`config.mk`:
```
export PLATFORM = asap7
export DESIGN_NAME = uart_mem_loader
export DESIGN_NICKNAME = d
export VERILOG_FILES = /design/src/rtl/loader_pkg.sv /design/src/rtl/uart_rx_core.sv /design/src/rtl/uart_mem_loader.sv
export SDC_FILE = /design/constraint.sdc
export NUM_CORES = 1
export LEC_CHECK = 0
export BUFFER_PORTS_ARGS = -buffer_cell BUFx2_ASAP7_75t_R
export CORE_MARGIN = 1
export CORE_UTILIZATION = 45
export CORNER = BC
export DETAILED_ROUTE_END_ITERATION = 10
export GPL_TIMING_DRIVEN = 0
export PLACE_DENSITY_LB_ADDON = 0.1
export REMOVE_ABC_BUFFERS = 1
export SKIP_LAST_GASP = 1
export SLEW_MARGIN = 15
export SYNTH_ARGS = -nofsm -noshare
export SYNTH_HDL_FRONTEND = slang
export SYNTH_SLANG_ARGS = --single-unit
```
`constraint.sdc`:
```
# times in ps, capacitances in fF
create_clock -name clk -period 315 [get_ports clk]
set_clock_uncertainty 5 [all_clocks]
set_input_delay 63 -clock clk [delete_from_list [all_inputs] [get_ports clk]]
set_output_delay 63 -clock clk [all_outputs]
set_load 5 [all_outputs]
```
`src/rtl/loader_pkg.sv`:
```
// Shared constants for the UART boot loader: sync marker default, loader FSM and RX FSM encodings.
package loader_pkg;

    localparam logic [7:0] SYNC_BYTE_DEF = 8'hA5;

    localparam logic [2:0] ST_IDLE   = 3'd0;
    localparam logic [2:0] ST_LEN_LO = 3'd1;
    localparam logic [2:0] ST_LEN_HI = 3'd2;
    localparam logic [2:0] ST_DATA   = 3'd3;
    localparam logic [2:0] ST_CHK    = 3'd4;
    localparam logic [2:0] ST_DONE   = 3'd5;
    localparam logic [2:0] ST_ERROR  = 3'd6;

    localparam logic [1:0] RX_IDLE  = 2'd0;
    localparam logic [1:0] RX_START = 2'd1;
    localparam logic [1:0] RX_DATA  = 2'd2;
    localparam logic [1:0] RX_STOP  = 2'd3;

    // States in which a frame is in progress (framing errors abort these).
    function automatic logic is_loading(input logic [2:0] s);
        return (s == ST_LEN_LO) || (s == ST_LEN_HI) || (s == ST_DATA) || (s == ST_CHK);
    endfunction

endpackage

```
`src/rtl/uart_rx_core.sv`:
```
// 8N1 UART receiver: 2-flop synchronizer, mid-bit sampling timer, one-cycle rx_valid / rx_ferr pulses.
module uart_rx_core
    import loader_pkg::*;
#(
    parameter int unsigned CLKS_PER_BIT = 868
) (
    input  logic       clk,
    input  logic       rst_n,
    input  logic       rx,
    output logic [7:0] rx_byte,
    output logic       rx_valid,
    output logic       rx_ferr
);

    localparam int unsigned CW = $clog2(CLKS_PER_BIT);
    localparam logic [CW-1:0] HALF_M1 = CW'(CLKS_PER_BIT / 2 - 1);
    localparam logic [CW-1:0] FULL_M1 = CW'(CLKS_PER_BIT - 1);

    logic          rx_meta;
    logic          rx_s;
    logic          rx_prev;
    logic [1:0]    rx_state;
    logic [CW-1:0] cnt;
    logic [2:0]    bit_idx;
    logic [7:0]    shreg;

    always_ff @(posedge clk or negedge rst_n) begin
        if (!rst_n) begin
            rx_meta  <= 1'b1;
            rx_s     <= 1'b1;
            rx_prev  <= 1'b1;
            rx_state <= RX_IDLE;
            cnt      <= '0;
            bit_idx  <= '0;
            shreg    <= '0;
            rx_byte  <= '0;
            rx_valid <= 1'b0;
            rx_ferr  <= 1'b0;
        end else begin
            rx_meta  <= rx;
            rx_s     <= rx_meta;
            rx_prev  <= rx_s;
            rx_valid <= 1'b0;
            rx_ferr  <= 1'b0;
            case (rx_state)
                RX_IDLE: begin
                    cnt     <= '0;
                    bit_idx <= '0;
                    if (rx_prev && !rx_s)
                        rx_state <= RX_START;
                end
                RX_START: begin
                    if (cnt == HALF_M1) begin
                        cnt      <= '0;
                        // A start bit that is high again at mid-bit was only a glitch.
                        rx_state <= rx_s ? RX_IDLE : RX_DATA;
                    end else begin
                        cnt <= cnt + CW'(1);
                    end
                end
                RX_DATA: begin
                    if (cnt == FULL_M1) begin
                        cnt   <= '0;
                        shreg <= {rx_s, shreg[7:1]};
                        if (bit_idx == 3'd7)
                            rx_state <= RX_STOP;
                        else
                            bit_idx <= bit_idx + 3'd1;
                    end else begin
                        cnt <= cnt + CW'(1);
                    end
                end
                RX_STOP: begin
                    if (cnt == FULL_M1) begin
                        cnt      <= '0;
                        rx_state <= RX_IDLE;
                        if (rx_s) begin
                            rx_valid <= 1'b1;
                            rx_byte  <= shreg;
                        end else begin
                            rx_ferr <= 1'b1;
                        end
                    end else begin
                        cnt <= cnt + CW'(1);
                    end
                end
                default: rx_state <= RX_IDLE;
            endcase
        end
    end

endmodule

```
`src/rtl/uart_mem_loader.sv`:
```
// UART boot loader: SYNC, LEN_LO, LEN_HI, 4*N bytes packed little-endian into BRAM port A writes.
// Define CHECKSUM_EN to require a trailing XOR checksum byte over the LEN and data bytes.
module uart_mem_loader
    import loader_pkg::*;
#(
    parameter int unsigned CLK_HZ    = 100_000_000,
    parameter int unsigned BAUD      = 115200,
    parameter int unsigned ADDR_W    = 13,
    parameter logic [7:0]  SYNC_BYTE = SYNC_BYTE_DEF
) (
    input  logic              clk,
    input  logic              rst_n,
    input  logic              rx,
    output logic              cpu_rst_n,
    output logic [3:0]        mem_we,
    output logic [ADDR_W-1:0] mem_addr,
    output logic [31:0]       mem_din,
    output logic              busy,
    output logic              done,
    output logic              err
);

    localparam int unsigned CLKS_PER_BIT = CLK_HZ / BAUD;
    localparam int unsigned IDX_W        = ADDR_W - 2;
    localparam logic [16:0] CAPACITY     = 17'(2 ** IDX_W);
`ifdef CHECKSUM_EN
    localparam logic [2:0]  ST_AFTER     = ST_CHK;
`else
    localparam logic [2:0]  ST_AFTER     = ST_DONE;
`endif

    logic [7:0]       rx_byte;
    logic             rx_valid;
    logic             rx_ferr;
    logic [2:0]       state;
    logic [15:0]      word_cnt;
    logic [IDX_W-1:0] index;
    logic [1:0]       byte_cnt;
    logic [23:0]      shift;
    logic [15:0]      len_full;
    logic             last_word;
`ifdef CHECKSUM_EN
    logic [7:0]       csum;
`endif

    uart_rx_core #(
        .CLKS_PER_BIT(CLKS_PER_BIT)
    ) u_rx (
        .clk     (clk),
        .rst_n   (rst_n),
        .rx      (rx),
        .rx_byte (rx_byte),
        .rx_valid(rx_valid),
        .rx_ferr (rx_ferr)
    );

    assign len_full  = {rx_byte, word_cnt[7:0]};
    // Compared one bit wider than the index so a full-capacity image cannot wrap before the check.
    assign last_word = (17'(index) + 17'd1) == {1'b0, word_cnt};

    always_ff @(posedge clk or negedge rst_n) begin
        if (!rst_n) begin
            state     <= ST_IDLE;
            word_cnt  <= '0;
            index     <= '0;
            byte_cnt  <= '0;
            shift     <= '0;
            cpu_rst_n <= 1'b0;
            mem_we    <= '0;
            mem_addr  <= '0;
            mem_din   <= '0;
            busy      <= 1'b0;
            done      <= 1'b0;
            err       <= 1'b0;
`ifdef CHECKSUM_EN
            csum      <= '0;
`endif
        end else begin
            mem_we    <= '0;
            busy      <= is_loading(state);
            done      <= (state == ST_DONE);
            err       <= (state == ST_ERROR);
            cpu_rst_n <= (state == ST_DONE);

            if (rx_ferr && is_loading(state)) begin
                state <= ST_ERROR;
            end else if (rx_valid) begin
                case (state)
                    ST_IDLE, ST_DONE, ST_ERROR: begin
                        if (rx_byte == SYNC_BYTE) begin
                            state    <= ST_LEN_LO;
                            index    <= '0;
                            byte_cnt <= '0;
`ifdef CHECKSUM_EN
                            csum     <= '0;
`endif
                        end
                    end
                    ST_LEN_LO: begin
                        word_cnt[7:0] <= rx_byte;
                        state         <= ST_LEN_HI;
`ifdef CHECKSUM_EN
                        csum          <= csum ^ rx_byte;
`endif
                    end
                    ST_LEN_HI: begin
                        word_cnt[15:8] <= rx_byte;
`ifdef CHECKSUM_EN
                        csum           <= csum ^ rx_byte;
`endif
                        if (17'(len_full) > CAPACITY)
                            state <= ST_ERROR;
                        else if (len_full == 16'd0)
                            state <= ST_AFTER;
                        else
                            state <= ST_DATA;
                    end
                    ST_DATA: begin
                        byte_cnt <= byte_cnt + 2'd1;
                        shift    <= {rx_byte, shift[23:8]};
`ifdef CHECKSUM_EN
                        csum     <= csum ^ rx_byte;
`endif
                        if (byte_cnt == 2'd3) begin
                            mem_we   <= 4'hF;
                            mem_din  <= {rx_byte, shift};
                            mem_addr <= {index, 2'b00};
                            index    <= index + IDX_W'(1);
                            if (last_word)
                                state <= ST_AFTER;
                        end
                    end
`ifdef CHECKSUM_EN
                    ST_CHK: begin
                        state <= (rx_byte == csum) ? ST_DONE : ST_ERROR;
                    end
`endif
                    default: state <= ST_IDLE;
                endcase
            end
        end
    end

endmodule

```
# After elaboration in Yosys (flattened, before gate mapping)
# Cells that the tools add are included.
[totals]
reg_bits = 142
input_bits = 3
wordCells = 116
[classes]
bitwise = 1
n_mux = 36
eq_ne = 26
magnitude_cmp = 1
addsub = 5
reduce_logical = 25
[op_table]
columns = ["op", "n"]
rows = [
  ["$pmux W10 S3", 1],
  ["$mux W3", 9],
  ["$mux W11", 2],
  ["$pmux W11 S2", 1],
  ["$mux W10", 2],
  ["$eq A12 B16 Y1", 1],
  ["$gt A16 B12 Y1 const B", 1],
  ["$logic_not A16 Y1", 1],
  ["$mux W4", 4],
  ["$reduce_and A3 Y1", 5],
  ["$mux W2", 7],
  ["$add A11 B1 Y12 const B", 1],
  ["$eq A3 B3 Y1 const B", 4],
  ["$ne A2 B1 Y1 const B", 6],
  ["$pmux W3 S4", 1],
  ["$reduce_and A4 Y1", 3],
  ["$add A11 B1 Y11 const B", 1],
  ["$add A10 B1 Y10 const B", 1],
  ["$eq A10 B10 Y1 const B", 1],
  ["$eq A10 B9 Y1 const B", 1],
  ["$reduce_and A5 Y1", 2],
  ["$eq A8 B8 Y1 const B", 1],
  ["$pmux W2 S4", 1],
  ["$eq A2 B2 Y1 const B", 3],
  ["22 further kinds", 34],
]

# Depth between registers and ports, before layout
# Gate-level depths: netlist (run 1).
[depth]
ltp_word = 7
depth_mapped = 9
mapped_depth_nobuf = 8

# By module
# From an unflattened synthesis (run 1), not the netlist that was laid out.
[unflattened]
hier_cells = 696
area_unflattened_um2 = 103.562
[modules_own_cells]
columns = ["module", "n_inst", "seq_area_each_um2", "area_each_um2", "cells_each"]
rows = [
  ["uart_mem_loader", 1, 39.045, 77.114, 527],
  ["uart_rx_core", 1, 13.647, 26.448, 169],
]

# Worst setup path after synthesis (run 1)
# No wires, ideal clock.
[synth_path]
kind = "register -> register"
from = "register index[3]"
to = "register state[2]"
setup_time_ps = 14.7
n_path_buf = 0
slack_ps = 73.1
path_stages_with_launch = 8
period_less_slack_ps = 241.9
arrival_ps = 222.3
path_cell_list = "DFFASRHQNx1 OR4x2 OR3x2 XNOR2x1 OR5x1 OA31x2 NAND2x1 OA21x2"
[synth_via]
elab_chain_len = 4
[synth_lines]
columns = ["item", "line_no", "source"]
rows = [
  ["start: declaration", "uart_mem_loader.sv:37", "logic [IDX_W-1:0] index;"],
  ["start signal: assignment", "uart_mem_loader.sv:128", "index <= index + IDX_W'(1);"],
  ["$add A11 B1 Y12", "uart_mem_loader.sv:59", "assign last_word = (17'(index) + 17'd1) == {1'b0, word_cnt};"],
  ["$eq A12 B16 Y1", "uart_mem_loader.sv:59", ""],
  ["$ne A3 B2 Y1 (no line)", "-", ""],
  ["$reduce_and A4 Y1 (no line)", "-", ""],
  ["end signal: assignment", "uart_mem_loader.sv:63", "state <= ST_IDLE;"],
  ["end signal: assignment", "uart_mem_loader.sv:86", "state <= ST_ERROR;"],
  ["end signal: assignment", "uart_mem_loader.sv:91", "state <= ST_LEN_LO;"],
  ["end: declaration", "uart_mem_loader.sv:35", "logic [2:0] state;"],
]
# Every way passes these cells.
# A chain may end at the register's enable or synchronous reset.

# Final worst setup path (run 1)
[layout_path]
from = "register state[2]"
to = "register mem_din[30]"
[layout_via]
elab_chain_len = 7
elab_cells_between_ends = 10
cone_classes = "eq/ne: 4; bitwise: 1; reduce/logical: 5"
[layout_lines]
columns = ["item", "line_no", "source"]
rows = [
  ["$eq A3 B1 Y1 / $eq A3 B2 Y1 (equally long branches)", "loader_pkg.sv:21", "return (s == ST_LEN_LO) || (s == ST_LEN_HI) || (s == ST_DATA) || (s == ST_CHK);"],
  ["$logic_or A1 B1 Y1 (3 in series)", "loader_pkg.sv:21", ""],
  ["$logic_and A1 B1 Y1", "uart_mem_loader.sv:85", "if (rx_ferr && is_loading(state)) begin"],
  ["$not A1 Y1 (no line)", "-", ""],
  ["$reduce_and A4 Y1 (no line) (*)", "-", ""],
  ["end signal: assignment", "uart_mem_loader.sv:126", "mem_din <= {rx_byte, shift};"],
  ["end: declaration", "uart_mem_loader.sv:17", "output logic [31:0] mem_din,"],
]
# Every way passes the cells marked *; elsewhere a longest branch is shown, timed or not.

==> flow_metrics.tcl, run 1 <==
set metrics [dict create \
    status "finished clean" \
    endpoint_kind "register" \
    seq_area_frac_synth_pct 53.0 \
    cts_made_buffers 17 \
    final-hold-violation-count 0 \
    hold_path.class "input pin to async pin" \
    ys_ff_latch 139 \
    fp.dieW_um 16.9 \
    yosysMostFrequentCell "DFFASRHQNx1" \
    clkTransAtPathRegs_ps 14 \
    grt_max_degree 64 \
    wl_per_cell_um 1.81 \
    power_density_nw_per_um2 9140 \
    cts_root_buffer "BUFx4" \
    syn_area_sq_um 99.4 \
    htreeDepth 4 \
    grtUsageTotal_pct 7.70 \
    grt_pass1_vias 5920 \
    tritoncts "done" \
    leakage_nw 60.3 \
    fill_cells 1144 \
    synthTopCellsByArea "DFFASRHQNx1, OA21x2, NAND2x1" \
    fp.dieH_um 16.9 \
    critPathRequiredTime_ps 357 \
    hpwl_um 1180 \
    synth_top_area_share_pct 53.0 \
    synth_comb_area_leader "simple AND/OR/NAND/NOR gates" \
    grt_overflow 0 \
    tns_ps 0 \
    finalCritPeriodShare_pct 96.6 \
    insertion_delay_ps 62 \
    start_util_pct 46.1 \
    min_period_ps 304 \
    num_antenna_cells 0 \
    ys_warn_count 1 \
    via_count 6221 \
    critPathKind "register to register" \
    ios 56 \
    rows 54 \
    fin_util_pct 54.2 \
    startpoint_type "register" \
    via_per_inst 6.50 \
    gp_congestion 0.557 \
    rsz0062_at_grt "false" \
    wl_um 1730 \
    synth_cells 653 \
    ys.flop_type "DFFASRHQNx1" \
    drv_cap 0 \
    synth-compound-area-share_pct 17.6 \
    synthSimpleGateAreaFrac_pct 18.7 \
    clock.fmax_mhz 3290 \
    yosysTopAreaCell "DFFASRHQNx1" \
    initialDrtViolationCount 117 \
    slew_headroom_pct 57.1 \
    grt_pass1_wl_um 2860 \
    finalSetupViolCount 0 \
    avgSynthCellArea_sq_um 0.152 \
    die_area_sq_um 284 \
    clockBufferDepth 2 \
    syn2layout_area_growth_pct 17.6 \
    final_layout_size_suffix_gt1_share_pct 29.1 \
    totalPowerFinal_mw 1.07 \
    worst_slew_pin_slew_ps 137 \
    cp.arrival_ps 346 \
    drc 0 \
    synth-xor-area-share_pct 3.42 \
    synthAdderAreaFrac_pct 0 \
    core_area_sq_um 216 \
    final_max_slew_viol_count 0 \
    ant_nets 0 \
    synthTopCellsByCount "DFFASRHQNx1, INVx1, NAND2x1, OA21x2, AOI21x1" \
    portBuffers 53 \
    path_max_fanout 34 \
    whs_ps 3.46 \
    clock_sinks 139 \
    async_reset_ff_share_pct 100 \
    final_nets 839 \
    peakVddDrop_uv 3840 \
    dr.pass1.iters 4 \
    synth_cell_type_count 38 \
]
power breakdown:
part,switching (mW),leakage (nW),internal [mW]
Sequential,0.00321,13.9,0.365
Clock,0.303,4.50,0.355
Combinational,0.0347,41.9,0.00728
final timing paths:
path                            slack (ps)  cells past startpoint                 endpoint                   start
worst max-delay path                    11                      9  mem_din[30]$_DFFE_PN0P_    state[2]$_DFFE_PN0P_
worst min-delay path                     3                      1   mem_din[6]$_DFFE_PN0P_                   rst_n
worst max register to register          11                      9  mem_din[30]$_DFFE_PN0P_    state[2]$_DFFE_PN0P_
worst min register to register          26                      1      u_rx.rx_s$_DFF_PN1_  u_rx.rx_meta$_DFF_PN1_
max in group asynchronous              200                      2   u_rx.rx_prev$_DFF_PN1_                   rst_n
min in group clk                         6                      2   u_rx.rx_meta$_DFF_PN1_                      rx
area by class of cell:
| class | count | area [sq um] | share of cell area [%] |
|---|---|---|---|
| tap | 108 | 3.15 | 2.70 |
| inverter | 88 | 3.89 | 3.33 |
| timing repair buffer | 63 | 5.69 | 4.87 |
| multi-input combinational | 386 | 39.6 | 33.9 |
| tie | 141 | 6.17 | 5.28 |
| clock inverter | 13 | 1.92 | 1.65 |
| clock buffer | 19 | 3.67 | 3.14 |
| sequential | 139 | 52.7 | 45.1 |
routing by layer:
metal / share of wire, % / wire [um] / track usage [%] / vias up
M1: - / - / - / 2350
M2: 38 / 663 / 17.2 / 3561
M5: 2.8 / 49 / 2.81 / 0
M6: 0 / 0 / 0 / 0
M7: 0 / 0 / 0 / -
M4: 6.8 / 117 / 2.09 / 49
M3: 52 / 899 / 15.7 / 261
logic make-up (layout without fill, tap and decap cells):
logic type,Yosys count,after routing
flops,139,139
other cells,2,141
compound gates,160,160
xor+xnor,21,21
simple gates,204,205
buf+inv,127,183
through the flow:
step	setup WS, ps	std cells	area [sq um]
6_report	10.6	957	117
3_5_place_dp	-64.1	918	111
4_1_cts	0.0910	954	116
2_1_floorplan	-46.7	753	102
5_1_grt	3.55	957	117
3_3_place_gp	-105	914	109
worst max-delay path, stage by stage (launching register included):
cell	delay (ps)
DFFASRHQNx1	44
INVx1	18
OR3x1	31
NOR2x2	31
NAND2x2	20
INVx3	23
BUFx16f	27
BUFx16f	24
NAND2x1	16
OA21x2	18
flip-flops by register name, indices dropped and copies added, names as in the netlist, 2 cells and up:
name           count
byte_cnt           2
shift             24
u_rx.cnt          10
index             11
u_rx.rx_byte       8
mem_addr          11
u_rx.rx_state      2
word_cnt          16
mem_din           32
u_rx.shreg         8
u_rx.bit_idx       3
state              3
cells in the final DEF (no fill, tap or decap), types with 3 or more instances in the layout:
| cell type | n |
|---|---|
| NOR2x1 | 6 |
| INVx5 | 6 |
| AOI21x1 | 47 |
| XOR2x2 | 4 |
| NAND2x1 | 76 |
| AO21x1 | 17 |
| INVx1 | 86 |
| OR4x1 | 14 |
| BUFx3 | 5 |
| BUFx16f | 4 |
| BUFx2 | 54 |
| OR5x1 | 4 |
| AO32x1 | 4 |
| AND4x1 | 10 |
| AND2x2 | 46 |
| BUFx10 | 16 |
| TIEHIx1 | 139 |
| OR2x2 | 7 |
| OR3x1 | 15 |
| XNOR2x2 | 15 |
| INVx3 | 3 |
| OA211x2 | 5 |
| DFFASRHQNx1 | 139 |
| OA21x2 | 67 |
| AND3x1 | 19 |
| OAI21x1 | 12 |
timing repair:
action	CTS	global route
setup endpoints to repair	43	16
gates resized for setup	0	2
hold buffers	1	0
pin swaps	1	0
cloned	0	1
setup buffers	3	2
endpoints found under the hold margin	1	0
(Power assumes the default switching activity.)
==> run 2, diff against run 1 <==
--- a/config.mk
+++ b/config.mk
@@ -17,4 +17,6 @@
 export SLEW_MARGIN = 15
 export SYNTH_ARGS = -nofsm -noshare
 export SYNTH_HDL_FRONTEND = slang
+export SYNTH_HIERARCHICAL = 1
+export SYNTH_MINIMUM_KEEP_SIZE = 0
 export SYNTH_SLANG_ARGS = --single-unit
==> run 2 against run 1 <==
  * Non-clock buffer count increased by 7
  * Count of clock-buffer cells in the layout increased by 7
  * Synthesized cell count increased by 6.6%
  * Largest power group unchanged
  * Fmax increased by 0.54%
  * Highest routed layer unchanged
  * Flip-flop and latch count unchanged
  * Clock power increased by 4.6%
  * First-iteration DRC count increased by 62%
  * Total power increased by 12%
  * Worst hold slack improved by 0.23 ps
  * Utilization decreased by 0.61 points
  * Global-route usage increased by 0.11 points
==> flow_metrics.tcl, run 2 <==
set metrics [dict create \
    hpwl_um 1240 \
    wl_um 1860 \
    grt_max_degree 65 \
    ys.flop_type "DFFASRHQNx1" \
    totalPowerFinal_mw 1.20 \
    ant_nets 0 \
    async_reset_ff_share_pct 100 \
    rsz0062_at_grt "false" \
    synthTopCellsByArea "DFFASRHQNx1, OA21x2, NAND2x1" \
    fp.dieW_um 17.2 \
    initialDrtViolationCount 189 \
    insertion_delay_ps 65 \
    min_period_ps 303 \
    clock.fmax_mhz 3300 \
    critPathKind "register to register" \
    yosysMostFrequentCell "DFFASRHQNx1" \
    final_cell_mix "DFFASRHQNx1, TIEHIx1, INVx1" \
    grt_pass1_vias 6213 \
    num_antenna_cells 0 \
    clkTransAtPathRegs_ps 13 \
    yosysTopAreaCell "DFFASRHQNx1" \
    finalCritPeriodShare_pct 96.1 \
    peakVddDrop_uv 3620 \
    crit_buf_inv 3 \
    dr.pass1.iters 4 \
    finalSetupViolCount 0 \
    r2r_cells 10 \
    startpoint_type "register" \
    worstHoldStart "rx" \
    hold_path.class "input pin to register" \
    seq_area_frac_synth_pct 50.9 \
    synth_cell_type_count 40 \
    wl_per_cell_um 1.87 \
    drc 0 \
    path_cells "NAND2x1, XNOR2x2, NAND2x1, AND3x4, BUFx12, NAND2x2, INVx6, BUFx16f, NAND2x1, OA21x2" \
    postPlaceCellArea_sq_um 114 \
    core_area_sq_um 225 \
    cp_top_family "simple AND/OR/NAND/NOR gates" \
    crit_top_cell "NAND2x1" \
    portBuffers 53 \
    endpoint_kind "register" \
    gp_congestion 0.544 \
    final-hold-violation-count 0 \
    stdcell_area_sq_um 120 \
    reg2reg_slack_ps 12 \
    via_per_inst 6.76 \
    syn_area_sq_um 104 \
    dp_slack_ps -142 \
    tritoncts "done" \
    critPathSlowestCell "DFFASRHQNx1" \
    reg_top3 "mem_din: 32 flops, shift: 24 flops, word_cnt: 16 flops" \
    cts_root_buffer "BUFx4" \
    syn2layout_area_growth_pct 16.1 \
    placed_cells 948 \
    rows 55 \
    final_nets 874 \
    worst_slew_pin_slew_ps 145 \
    ys_warn_count 33 \
    max_stage_delay_ps 49 \
    grt_pass1_wl_um 3080 \
    status "finished clean" \
    cp.arrival_ps 346 \
    synthTopCellsByCount "DFFASRHQNx1, INVx1, OA21x2, NAND2x1" \
    final_cells 992 \
    worstReg2RegStart "state[1]$_DFFE_PN0P_" \
    power_density_nw_per_um2 9980 \
    ios 56 \
    final_max_slew_viol_count 0 \
    synth_top_area_share_pct 50.9 \
    critPathRequiredTime_ps 358 \
    die_area_sq_um 295 \
    start_util_pct 46.1 \
    regMostFlops "mem_din" \
    grt_overflow 0 \
    avgSynthCellArea_sq_um 0.149 \
    clockBufferDepth 2 \
    via_count 6703 \
    fin_util_pct 53.5 \
    htreeDepth 4 \
    cts_made_buffers 17 \
    ys_ff_latch 139 \
    drv_cap 0 \
    final_layout_size_suffix_gt1_share_pct 27.2 \
    clock_sinks 139 \
    timing.final.ws_setup_ps 12.3 \
    grtUsageTotal_pct 7.81 \
    slew_headroom_pct 54.7 \
    largest_register_ffs 32 \
    r2r-end "mem_din[22]$_DFFE_PN0P_" \
    synth_cells 696 \
    leakage_nw 63.1 \
    min_delay_path_depth 2 \
    path_max_fanout 35 \
    fp.dieH_um 17.2 \
    whs_endpoint "u_rx/rx_meta$_DFF_PN1_" \
]
[run 2: changes by cell type in the layout (fill, tap and decap cells not counted), sizes merged, moves of 11 or more]
cell,delta
AND2,-25
AO21,+20
NAND2,-18
BUF,+14
NOR2,+14
AND5,+11
[run 2: final cells by class]
class                           instances  area (sq um)
Timing Repair Buffer                   70          6.34
Fill cell                            1189           104
Tie cell                              141          6.17
Inverter                               98          4.36
Clock buffer                           26          4.83
Sequential cell                       139          52.7
Tap cell                              110          3.21
Multi-Input combinational cell        403          42.2
Timing Repair inverter                  1        0.0875
Clock inverter                          4         0.321
[run 2: per-stage QoR]
step / TNS [ps] / hold WS (ps)
global placement: -15830 / 29.4
finish: 0 / 3.68
floorplan: -9846 / 25.8
global route: 0 / 1.84
CTS: 0 / 2.77
detailed placement: -4717 / 30.0
[run 2: routing by layer]
layer,up-vias,GRT usage (%),wire (um)
M1,2527,-,-
M2,3829,19.4,785
M3,308,15.1,906
M4,39,2.12,129
M5,0,1.78,34
M6,0,0,0
M7,-,0,0
[run 2: cell families (layout without fill, tap and decap cells)]
kind of cell,after synthesis,in the layout,share of synthesized area (%)
AOI/OAI and AO/OA,175,175,18.2
xor gates and xnor gates,20,20,3.10
buffers and inverters,152,199,8.48
DFF,139,139,50.9
other,3,141,0.127
and+or+nand+nor,207,208,19.2
[run 2: report_power, final]
part / internal, mW / switching (mW) / total, mW
sequential: 0.393 / 0.0277 / 0.421
clock: 0.429 / 0.259 / 0.688
combinational: 0.0414 / 0.0490 / 0.0905
total: 0.864 / 0.336 / 1.20
[run 2: worst max path at each step]
stage                              end  cells past startpoint            startpoint
3_5_place_dp   mem_din[20]$_DFFE_PN0P_                     10  state[0]$_DFFE_PN0P_
3_3_place_gp   mem_din[20]$_DFFE_PN0P_                      8  state[0]$_DFFE_PN0P_
2_1_floorplan     index[2]$_DFFE_PN0P_                      8  state[0]$_DFFE_PN0P_
5_1_grt        mem_din[22]$_DFFE_PN0P_                     10  state[1]$_DFFE_PN0P_
6_report       mem_din[22]$_DFFE_PN0P_                     10  state[1]$_DFFE_PN0P_
4_1_cts        mem_din[22]$_DFFE_PN0P_                     10  state[0]$_DFFE_PN0P_
[run 2: what timing repair did]
item,4_1_cts,5_1_grt
gates resized for setup,7,0
setup buffers,8,2
gates cloned,2,0
pin swaps,0,1
hold buffers,1,1
endpoints found under the hold margin,1,2
setup endpoints to repair,54,7
==> run 3, diff against run 2 <==
--- a/config.mk
+++ b/config.mk
@@ -7,7 +7,7 @@
 export LEC_CHECK = 0
 export BUFFER_PORTS_ARGS = -buffer_cell BUFx2_ASAP7_75t_R
 export CORE_MARGIN = 1
-export CORE_UTILIZATION = 45
+export CORE_UTILIZATION = 48
 export CORNER = BC
 export DETAILED_ROUTE_END_ITERATION = 10
 export GPL_TIMING_DRIVEN = 0
==> constraint.sdc (replaced) <==
# times in ps, capacitances in fF
create_clock -name clk -period 340 [get_ports clk]
set_clock_uncertainty 5 [all_clocks]
set_input_delay 68 -clock clk [delete_from_list [all_inputs] [get_ports clk]]
set_output_delay 68 -clock clk [all_outputs]
set_load 5 [all_outputs]
==> run 3 against run 2 <==
  * Setup slack better by 12 ps
  * Critical path depth stayed put
  * Routed wire length grew 0.75%
  * Clock power decreased by 14%
  * Total power decreased by 11%
  * Sequential share of layout area is 0.22 points higher
  * Critical endpoint unchanged
  * Largest power group unchanged
==> flow_metrics.tcl, run 3 (same netlist as run 2, synthesis figures left out) <==
set metrics [dict create \
    ios 56 \
    largest_register_ffs 32 \
    drv_cap 0 \
    hpwl_um 1280 \
    final_cells 990 \
    fin_util_pct 56.1 \
    min_period_ps 316 \
    cts_root_buffer "BUFx4" \
    final_cell_mix "DFFASRHQNx1, TIEHIx1, INVx1" \
    p_int_uw 726 \
    ant_nets 0 \
    wl_per_cell_um 1.89 \
    critPathRequiredTime_ps 382 \
    final_nets 872 \
    stdcell_area_sq_um 120 \
    sequentialPowerShare_pct 36.7 \
    core_area_sq_um 213 \
    clkTransAtPathRegs_ps 13 \
    gp_congestion 0.540 \
    die_area_sq_um 278 \
    num_antenna_cells 0 \
    fp.dieH_um 16.7 \
    grt_pass1_wl_um 3050 \
    grt_max_degree 56 \
    pwr-share-comb_pct 7.9 \
    drc 0 \
    leakage_nw 62.4 \
    final-hold-violation-count 0 \
    grt_pass1_vias 6239 \
    reg_top3 "mem_din: 32 flops, shift: 24 flops, word_cnt: 16 flops" \
    clock.fmax_mhz 3170 \
    finalSetupViolCount 0 \
    via_per_inst 6.80 \
    start_util_pct 48.5 \
    regMostFlops "mem_din" \
    cp.arrival_ps 358 \
    drt-m2-wl_um 747 \
    p_clk_share_pct 55.4 \
    final_max_slew_viol_count 0 \
    wl_um 1870 \
    slew_headroom_pct 54.4 \
    p_switching_uw 337 \
    htreeDepth 4 \
    power_density_nw_per_um2 8890 \
    status "finished clean" \
    syn2layout_area_growth_pct 15.5 \
    initialDrtViolationCount 273 \
    dr.pass1.iters 3 \
    startpoint_type "register" \
    peakVddDrop_uv 3310 \
    path_max_fanout 36 \
    critPathKind "register to register" \
    wl_m3_um 958 \
    grt_overflow 0 \
    via_count 6732 \
    rows 54 \
    grtUsageTotal_pct 8.20 \
    worst_slew_pin_slew_ps 146 \
    placed_cells 946 \
    endpoint_kind "register" \
    cts_made_buffers 17 \
    rsz0062_at_grt "false" \
    postPlaceCellArea_sq_um 114 \
    clockBufferDepth 2 \
    swShare_pct 31.7 \
    tritoncts "done" \
    clock_sinks 139 \
    wl_m4_um 119 \
    fp.dieW_um 16.7 \
    final_layout_size_suffix_gt1_share_pct 27.2 \
    insertion_delay_ps 62 \
    hold_path.class "input pin to async pin" \
    portBuffers 53 \
    finalCritPeriodShare_pct 92.9 \
]
-- run 3: changes by cell type in the layout (fill, tap and decap cells not counted) --
cell	previous run	this run
INVx3	2	6
BUFx2	58	54
BUFx10	16	17
BUFx3	10	9
INVx5	0	5
BUFx12	7	2
-- run 3: final timing paths --
check / from / endpoint / slack, ps / cells past startpoint
max: state[0]$_DFFE_PN0P_ / mem_din[22]$_DFFE_PN0P_ / 24 / 10
min: rst_n / mem_din[3]$_DFFE_PN0P_ / 7 / 1
max reg2reg: state[0]$_DFFE_PN0P_ / mem_din[22]$_DFFE_PN0P_ / 24 / 10
min reg2reg: u_rx/rx_meta$_DFF_PN1_ / u_rx/rx_s$_DFF_PN1_ / 27 / 1
max in group asynchronous: rst_n / u_rx/shreg[3]$_DFFE_PN0P_ / 213 / 3
min in group clk: rx / u_rx/rx_meta$_DFF_PN1_ / 11 / 2
-- run 3: power by group through the flow --
stage | registers, mW | logic, mW | clock network [mW]
after global routing | 0.391 | 0.0884 | 0.618
after global placement | 0.397 | 0.0783 | 0
final | 0.390 | 0.0841 | 0.590
after detailed placement | 0.398 | 0.0829 | 0
after CTS | 0.390 | 0.0835 | 0.597
after floorplan | 0.394 | 0.0640 | 0
-- run 3: repair_timing --
item	4_1_cts	5_1_grt
gates cloned	1	1
hold endpoints to repair	1	0
gates resized for setup	6	1
endpoints found under the setup margin	41	18
setup buffers	3	6
hold buffers	1	0
pin swaps	0	0
-- run 3: stage by stage --
step           TNS [ps]  setup slack, ps  total power, mW  hold WS, ps
6_report              0             24.2             1.06         7.42
5_1_grt               0             19.2             1.10         6.22
4_1_cts               0             2.25             1.07         9.13
3_5_place_dp      -3688             -122            0.481         27.3
3_3_place_gp     -13841             -343            0.476         26.3
2_1_floorplan     -8496             -223            0.458         25.8
-- run 3: layer usage --
layer / vias to the layer above / part of all wire [%] / GRT usage [%]
M7: - / 0 / 0
M1: 2525 / - / -
M2: 3894 / 40 / 19.4
M3: 271 / 51 / 16.4
M5: 0 / 2.4 / 2.43
M4: 42 / 6.4 / 1.98
M6: 0 / 0 / 0
-- run 3: layout make-up --
type | instances | area (sq um)
sequential | 139 | 52.7
clock inverter | 13 | 1.12
inverter | 98 | 4.36
multi-input combinational | 403 | 42.2
timing repair inverter | 1 | 0.0875
clock buffer | 19 | 3.67
timing repair buffer | 68 | 6.15
fill | 1124 | 93.7
tie | 141 | 6.17
tap | 108 | 3.15
-- run 3: worst max-delay path, stage by stage, from the launching register on --
cell	delay, ps
DFFASRHQNx1	51
NAND2x1	24
XNOR2x2	28
NAND2x1	14
AND3x4	32
BUFx10	25
NAND2x2	21
INVx6	17
BUFx16f	23
NAND2x1	16
OA21x2	17
